`src/rtl/instruction_register_if.sv`:
```
// Instruction register bus bundle.
// Control-side signals in, opcode/operand/status out.
interface instruction_register_if #(
    parameter int DATA_W   = 8,
    parameter int OPCODE_W = 4
);
    logic [DATA_W-1:0]          bus_in;
    logic                       ir_load;
    logic                       ir_out;
    logic                       ir_clr;
    logic [OPCODE_W-1:0]        opcode;
    logic [DATA_W-OPCODE_W-1:0] operand;
    logic                       operand_oe;
    logic                       ir_valid;
    logic                       halted;
    logic [7:0]                 fetch_count;

    modport master (
        output bus_in,
        output ir_load,
        output ir_out,
        output ir_clr,
        input  opcode,
        input  operand,
        input  operand_oe,
        input  ir_valid,
        input  halted,
        input  fetch_count
    );

    modport slave (
        input  bus_in,
        input  ir_load,
        input  ir_out,
        input  ir_clr,
        output opcode,
        output operand,
        output operand_oe,
        output ir_valid,
        output halted,
        output fetch_count
    );
endinterface

```
`src/rtl/instruction_register.sv`:
```
// Instruction register: captures the fetched byte, exposes opcode,
// drives the operand nibble on request, latches a sticky halt.
module instruction_register #(
    parameter int                  DATA_W     = 8,
    parameter int                  OPCODE_W   = 4,
    parameter logic [OPCODE_W-1:0] HLT_OPCODE = 4'hF,
    parameter logic [OPCODE_W-1:0] NOP_OPCODE = 4'h0
) (
    input logic                     clk,
    input logic                     rst_n,
    instruction_register_if.slave   ir_bus
);
    localparam int OPER_W = DATA_W - OPCODE_W;

    logic [DATA_W-1:0] ir_q;
    logic              valid_q;
    logic              halted_q;
    logic [7:0]        count_q;
    logic [OPCODE_W-1:0] load_opc;

    assign load_opc = ir_bus.bus_in[DATA_W-1 -: OPCODE_W];

    // Held instruction, halt flag and fetch counter; halt freezes everything.
    always_ff @(posedge clk or negedge rst_n) begin
        if (!rst_n) begin
            ir_q     <= '0;
            valid_q  <= 1'b0;
            halted_q <= 1'b0;
            count_q  <= 8'd0;
        end else if (halted_q) begin
            ir_q     <= ir_q;
        end else if (ir_bus.ir_clr) begin
            ir_q     <= '0;
            valid_q  <= 1'b0;
        end else if (ir_bus.ir_load) begin
            ir_q     <= ir_bus.bus_in;
            valid_q  <= 1'b1;
            count_q  <= count_q + 8'd1;
            if (load_opc == HLT_OPCODE)
                halted_q <= 1'b1;
        end
    end

    // Opcode and operand presentation derived from held state.
    always_comb begin
        ir_bus.opcode     = NOP_OPCODE;
        ir_bus.operand    = '0;
        ir_bus.operand_oe = ir_bus.ir_out & valid_q;
        if (valid_q)
            ir_bus.opcode = ir_q[DATA_W-1 -: OPCODE_W];
        if (ir_bus.operand_oe)
            ir_bus.operand = ir_q[OPER_W-1:0];
    end

    assign ir_bus.ir_valid    = valid_q;
    assign ir_bus.halted      = halted_q;
    assign ir_bus.fetch_count = count_q;
endmodule

```
`src/flat_wrapper.sv`:
```
// flat-port wrapper written by rule: the top's interface ports become plain ports
module instruction_register_flat 
#(
    parameter int                  DATA_W     = 8,
    parameter int                  OPCODE_W   = 4,
    parameter logic [OPCODE_W-1:0] HLT_OPCODE = 4'hF,
    parameter logic [OPCODE_W-1:0] NOP_OPCODE = 4'h0
)
  (clk, rst_n, ir_bus_bus_in, ir_bus_ir_load, ir_bus_ir_out, ir_bus_ir_clr, ir_bus_opcode, ir_bus_operand, ir_bus_operand_oe, ir_bus_ir_valid, ir_bus_halted, ir_bus_fetch_count);
  instruction_register_if #(.DATA_W(DATA_W), .OPCODE_W(OPCODE_W)) ir_bus_i ();
  input logic clk;
  input logic rst_n;
  input wire logic [$bits(ir_bus_i.bus_in)-1:0] ir_bus_bus_in;
  input wire logic [$bits(ir_bus_i.ir_load)-1:0] ir_bus_ir_load;
  input wire logic [$bits(ir_bus_i.ir_out)-1:0] ir_bus_ir_out;
  input wire logic [$bits(ir_bus_i.ir_clr)-1:0] ir_bus_ir_clr;
  output wire logic [$bits(ir_bus_i.opcode)-1:0] ir_bus_opcode;
  output wire logic [$bits(ir_bus_i.operand)-1:0] ir_bus_operand;
  output wire logic [$bits(ir_bus_i.operand_oe)-1:0] ir_bus_operand_oe;
  output wire logic [$bits(ir_bus_i.ir_valid)-1:0] ir_bus_ir_valid;
  output wire logic [$bits(ir_bus_i.halted)-1:0] ir_bus_halted;
  output wire logic [$bits(ir_bus_i.fetch_count)-1:0] ir_bus_fetch_count;
  assign ir_bus_i.bus_in = ir_bus_bus_in;
  assign ir_bus_i.ir_load = ir_bus_ir_load;
  assign ir_bus_i.ir_out = ir_bus_ir_out;
  assign ir_bus_i.ir_clr = ir_bus_ir_clr;
  assign ir_bus_opcode = ir_bus_i.opcode;
  assign ir_bus_operand = ir_bus_i.operand;
  assign ir_bus_operand_oe = ir_bus_i.operand_oe;
  assign ir_bus_ir_valid = ir_bus_i.ir_valid;
  assign ir_bus_halted = ir_bus_i.halted;
  assign ir_bus_fetch_count = ir_bus_i.fetch_count;
  instruction_register #(.DATA_W(DATA_W), .OPCODE_W(OPCODE_W), .HLT_OPCODE(HLT_OPCODE), .NOP_OPCODE(NOP_OPCODE)) u_core (.clk(clk), .rst_n(rst_n), .ir_bus(ir_bus_i));
endmodule
```
`config.mk`:
```
export PLATFORM = ihp-sg13g2
export DESIGN_NAME = instruction_register_flat
export DESIGN_NICKNAME = d
export VERILOG_FILES = /design/src/rtl/instruction_register_if.sv /design/src/rtl/instruction_register.sv /design/src/flat_wrapper.sv
export SDC_FILE = /design/constraint.sdc
export NUM_CORES = 1
export LEC_CHECK = 0
export BUFFER_PORTS_ARGS = -buffer_cell sg13g2_buf_2
export CAP_MARGIN = 0
export CORE_AREA = 18 18 81 84
export CTS_CLUSTER_SIZE = 4
export DETAILED_ROUTE_END_ITERATION = 8
export DIE_AREA = 0 0 99 102
export SLEW_MARGIN = 20
export SYNTH_ARGS = -nofsm -noshare
export SYNTH_HDL_FRONTEND = slang
export SYNTH_SLANG_ARGS = --single-unit
```
`constraint.sdc`:
```
create_clock -name clk -period 1 [get_ports clk]
set_input_delay 0.15 -clock clk [delete_from_list [all_inputs] [get_ports clk]]
set_output_delay 0.15 -clock clk [all_outputs]
set_load 0.005 [all_outputs]
```
==> results of run 1 <==
## placed cells by master, fill, tap and decap left out, types with 3 or more instances in the layout
master	n
inv_1	10
xor2_1	3
xnor2_1	5
a22oi_1	8
and2_1	9
buf_1	6
nand2_1	6
buf_2	36
o21ai_1	4
nand3_1	3
dfrbpq_1	18
## layer usage
metal | GRT usage [%] | vias up | wire length (microns)
Metal1 | - | 345 | -
Metal2 | 11.4 | 263 | 1620
Metal3 | 5.95 | 6 | 1120
Metal4 | 0 | 0 | 26
Metal5 | 0 | - | 0
## sequential cells by signal (all words and copies together), names as in the netlist
| name | count |
|---|---|
| u_core.ir_bus.fetch_count | 8 |
| u_core.ir_q | 8 |
| u_core.ir_bus.halted | 1 |
| u_core.ir_bus.ir_valid | 1 |
## how the worst max path moves through the flow
stage | startpoint | end | slack [ps] | depth (start not counted)
2_1_floorplan | u_core.ir_bus.fetch_count[0] | u_core.ir_bus.fetch_count[7] | 190 | 4
3_3_place_gp | ir_bus_ir_clr | u_core.ir_bus.fetch_count[7] | 90 | 5
3_5_place_dp | ir_bus_ir_clr | u_core.ir_bus.fetch_count[7] | 60 | 5
4_1_cts | u_core.ir_bus.fetch_count[1] | u_core.ir_bus.fetch_count[7] | 100 | 4
5_1_grt | u_core.ir_bus.fetch_count[0] | u_core.ir_bus.fetch_count[7] | 9 | 4
6_report | u_core.ir_bus.fetch_count[0] | u_core.ir_bus.fetch_count[7] | 120 | 4
## kinds of logic (layout without fill, tap and decap cells)
kind of cell | count (synthesis) | in the layout | synth area share [%]
compound gates | 13 | 13 | 9.39
xor+xnor | 8 | 8 | 8.25
buf+inv | 8 | 52 | 3.09
flops | 18 | 18 | 62.6
simple gates | 25 | 25 | 16.6
## cell type report
cell class / count / area (sq um) / share of cell area [%]
flip-flops and latches: 18 / 882 / 49.3
clock inverters: 2 / 10.9 / 0.609
repair buffers: 37 / 325 / 18.2
multi-input cells: 46 / 483 / 27.0
clock buffers: 5 / 45.4 / 2.54
inverters: 8 / 43.5 / 2.43
## power breakdown
part	internal, mW	total, mW	switching (mW)
Sequential	0.967	0.975	0.00796
Clock	0.105	0.259	0.154
Combinational	0.0342	0.0678	0.0336
## stage by stage
step                      hold WS, ps  area, sq um  instances  setup WS (ps)
after floorplan                   222         1410         72            190
after global placement            271         1730        109           89.0
after detailed placement          274         1730        109           57.5
after CTS                         134         1790        116            102
after global routing              122         1790        116           8.72
final                             140         1790        116            120
## worst reg2reg max path: cells and delay by family, from the launching register on
kind / cells / stage delay, ps
xor+xnor: 1 / 100
flops: 1 / 240
simple gates: 3 / 420
==> flow_summary.yaml, run 1 <==
outcome:
  outcome: "completed"
timing:
  tns_ps: 0
  maxSlewViolCount: 0
  relSlewSlack_pct: 87.8
  setup_viol_count_final: 0
  finalCritPeriodShare_pct: 88.0
  skew_ps: 7.88
  worst_slew_pin_slew_ps: 306
  finalWorstPathRequiredPeriod_ps: 880
  drv_fanout: 0
  hold_violations: 0
  rsz0062_at_grt: "no"
  fmax_ghz: 1.14
layout:
  fill_cells: 252
  post-route-util_pct: 44.6
  fin_nets: 129
  antenna_cells: 0
  areaGrowthSynthToFinish_pct: 27.1
  drive_above_1_share_pct: 33.6
yosys:
  synthTopCellsByCount: "dfrbpq_1 (18), and2_1 (9), a22oi_1 (8), inv_1 (8), nand2_1 (6)"
  ys_types: 16
  synth_top_area_share_pct: 62.6
  ys.flop_type: "dfrbpq_1"
  syn-instance-count: 72
  synth-seq-area-share_pct: 62.6
  syn_area_sq_mm: 0.00141
  syn_area_per_cell_sq_um: 19.6
  synthTopCellsByArea: "dfrbpq_1 (63%), a22oi_1 (6.2%), and2_1 (5.8%), xnor2_1 (5.2%), inv_1 (3.1%)"
  yosysTopAreaCell: "dfrbpq_1"
  yosysWarnings: 1
  yosysMostFrequentCell: "dfrbpq_1"
  syn_nets: 85
  ys_seq_elements: 18
worst_setup_path:
  crit_chain: "nand3_1, nor4_2, nand3_1, xnor2_1"
  r2r-start: "u_core.ir_bus.fetch_count[0]"
  reg2reg_depth: 4
  r2r-end: "u_core.ir_bus.fetch_count[7]"
  crit_arrival_ps: 950
  start_kind: "flip-flop"
  slowest_delay_ps: 240
  crit_type: "flip-flop to flip-flop"
  required_ps: 1070
  crit_buf_inv: 0
  rrSetupSlack_ps: 120
  critPathMaxFanout: 5
  path_delay_family: "simple AND/OR/NAND/NOR gates"
  cpMostUsedCell: "nand3_1"
  slowest_stage: "dfrbpq_1"
  setup.worst_path.end_class: "flip-flop"
route:
  postRouteAntennaNets: 0
  drt-total-wl_mm: 2.77
  drt_iter0_drc: 44
  drcViolationCount: 0
  viasPerCell: 5.29
  drtPass1Iterations: 4
  wl_per_cell_microns: 23.9
  via_count: 614
worst_hold_path:
  hold_class: "input pin to flip-flop"
  min_delay_path_depth: 2
  hold_end: "u_core.ir_bus.ir_valid"
  min_from: "ir_bus_ir_clr"
floorplan:
  num_rows: 17
  die_y_microns: 102
  start_util_pct: 35.1
  core_area_sq_mm: 0.00401
  taps: 0
  pin_count: 32
  fp.dieArea_sq_mm: 0.0101
  dieWidth_microns: 99
global_routing:
  grt_overflow: 0
  grt_pass1_vias: 662
  grt_max_degree: 9
  gr-usage-all-layers_pct: 4.20
  grt_pass1_wl_mm: 4.39
  grt_antenna_before_repair: 0
pwr:
  ir_drop_v: 0.00368
  finalPower_mw: 1.30
  power_density_mw_per_mm2: 727
  leakagePower_nw: 146
clock_tree:
  clk_pin_slew_ps: 60
  cts_tree: "done"
  postCtsSetupRepairBufs: 0
  cts_resized: 0
  clockBufferDepth: 2
  insertion_delay_ps: 190
  cts.sinks: 18
  htree_levels: 2
  cts_buffers: 5
  holdBufCountCts: 0
  cts-root-buf: "buf_2"
job:
  maxCapViolCount: 0
place:
  gp_congestion: 0.458
  place_hpwl_mm: 2.31
  port_buffers: 31
Note: power is estimated with default switching activity, not from simulation.
==> run 2: changes to the inputs <==
CTS_BUF_LIST = sg13g2_buf_8 sg13g2_buf_16   (was unset)
==> run 2 against run 1 <==
Effect of this change:
- non-clock buffer count is the same
- die area did not move
- power grew 24%
- fmax increased by 1.7%
- setup slack gained 15 ps
- clock power is 120% higher
- design area grew 4.1%
- first-iteration DRC count fell by 55%
- core utilization up 1.8 points
- critical endpoint unchanged
- largest power group unchanged
==> flow_summary.yaml, run 2 (synthesis results as in run 1) <==
pwr:
  swShare_pct: 14.4
  leakagePower_nw: 144
  p_int_mw: 1.38
  seq_power_share_pct: 60.8
  power_density_mw_per_mm2: 867
  p_switching_mw: 0.233
  ir_drop_v: 0.00609
  clockPowerShare_pct: 35.0
  pwr-share-comb_pct: 4.2
floorplan:
  dieWidth_microns: 99
  start_util_pct: 35.1
  taps: 0
  core_area_sq_mm: 0.00401
  die_y_microns: 102
  num_rows: 17
  fp.dieArea_sq_mm: 0.0101
  pin_count: 32
worst_hold_path:
  hold_class: "input pin to flip-flop"
layout:
  layout_common_cells: "buf_2 (31), dfrbpq_1 (18), inv_1 (10), and2_1 (9), a22oi_1 (8)"
  fill_cells: 245
  areaGrowthSynthToFinish_pct: 32.2
  final_common_cell: "buf_2"
  fin_cells: 116
  drive_above_1_share_pct: 33.6
  antenna_cells: 0
  fin_nets: 129
job:
  maxCapViolCount: 0
clock_tree:
  htree_levels: 2
  cts_resized: 0
  cts.sinks: 18
  cts_tree: "done"
  cts_buffers: 5
  clockBufferDepth: 2
  insertion_delay_ps: 140
  holdBufCountCts: 0
  clk_pin_slew_ps: 30
  postCtsSetupRepairBufs: 0
  cts-root-buf: "buf_8"
route:
  viasPerCell: 5.29
  drtPass1Iterations: 3
  via_count: 614
  drcViolationCount: 0
  drt_iter0_drc: 20
  postRouteAntennaNets: 0
  wl_per_cell_microns: 24.2
  drt-total-wl_mm: 2.81
global_routing:
  grt_pass1_vias: 664
  grt_antenna_before_repair: 0
  grt_overflow: 0
  grt_pass1_wl_mm: 4.44
  grt_max_degree: 9
  gr-usage-all-layers_pct: 4.23
worst_setup_path:
  crit_buf_inv: 0
  crit_type: "flip-flop to flip-flop"
  required_ps: 1020
  setup.worst_path.end_class: "flip-flop"
  crit_arrival_ps: 880
  start_kind: "flip-flop"
  crit_chain: "nand3_1, nor4_2, nand3_1, xnor2_1"
  path_delay_family: "simple AND/OR/NAND/NOR gates"
  cpMostUsedCell: "nand3_1"
  slowest_stage: "dfrbpq_1"
  critPathMaxFanout: 5
  slowest_delay_ps: 220
place:
  preCtsSetupSlack_ps: 57.5
  gp_congestion: 0.458
  place_hpwl_mm: 2.31
  place_inst: 109
  port_buffers: 31
timing:
  tns_ps: 0
  relSlewSlack_pct: 87.3
  setup_ws_ps: 134
  rsz0062_at_grt: "no"
  finalWorstPathRequiredPeriod_ps: 866
  maxSlewViolCount: 0
  drv_fanout: 0
  worst_slew_pin_slew_ps: 318
  fmax_ghz: 1.15
  setup_viol_count_final: 0
  skew_ps: 3.08
  hold_violations: 0
  finalCritPeriodShare_pct: 86.6
outcome:
  outcome: "completed"
==> run 2: changes by cell type in the layout (fill, tap and decap cells not counted) <==
cell	before	now
buf_2	36	31
buf_8	0	5
==> run 2: metrics by stage <==
step / total power [mW] / cell area (sq um) / hold slack, ps / util (%)
final: 1.61 / 1860 / 191 / 46.4
after global routing: 1.66 / 1860 / 198 / 46.4
after detailed placement: 1.06 / 1730 / 274 / 43.2
after global placement: 1.06 / 1730 / 271 / 43.2
after floorplan: 1.01 / 1410 / 222 / -
after CTS: 1.63 / 1860 / 186 / 46.4
==> run 2: power by group through the flow <==
| stage | clock (mW) | sequential (mW) | combinational [mW] |
|---|---|---|---|
| 2_1_floorplan | 0 | 0.989 | 0.0183 |
| 3_3_place_gp | 0 | 0.989 | 0.0668 |
| 3_5_place_dp | 0 | 0.990 | 0.0691 |
| 4_1_cts | 0.574 | 0.982 | 0.0694 |
| 5_1_grt | 0.602 | 0.984 | 0.0764 |
| 6_report | 0.565 | 0.982 | 0.0678 |
==> run 2: worst paths after layout <==
| kind | start | end | slack [ps] | depth (start not counted) |
|---|---|---|---|---|
| setup / recovery | u_core.ir_bus.fetch_count[0] | u_core.ir_bus.fetch_count[7] | 130 | 4 |
| hold / removal | ir_bus_ir_clr | u_core.ir_bus.ir_valid | 190 | 2 |
| setup reg to reg | u_core.ir_bus.fetch_count[0] | u_core.ir_bus.fetch_count[7] | 130 | 4 |
| hold reg to reg | u_core.ir_bus.fetch_count[7] | u_core.ir_bus.fetch_count[7] | 280 | 1 |
| max in group asynchronous | rst_n | u_core.ir_bus.fetch_count[7] | 550 | 2 |
| min in group asynchronous | rst_n | u_core.ir_bus.fetch_count[1] | 200 | 1 |
==> run 2: final cells by class <==
class | instances | area, sq um | share of cell area, %
Sequential cell | 18 | 882 | 47.4
Clock inverter | 2 | 10.9 | 0.585
Clock buffer | 5 | 118 | 6.34
Timing Repair Buffer | 37 | 325 | 17.4
Inverter | 8 | 43.5 | 2.34
Multi-Input combinational cell | 46 | 483 | 25.9
==> run 2: per-layer routing <==
layer | track usage [%] | up-vias | routed length [microns]
Metal5 | 0 | - | 0
Metal2 | 11.3 | 265 | 1670
Metal4 | 0 | 0 | 9
Metal1 | - | 347 | -
Metal3 | 6.17 | 2 | 1130
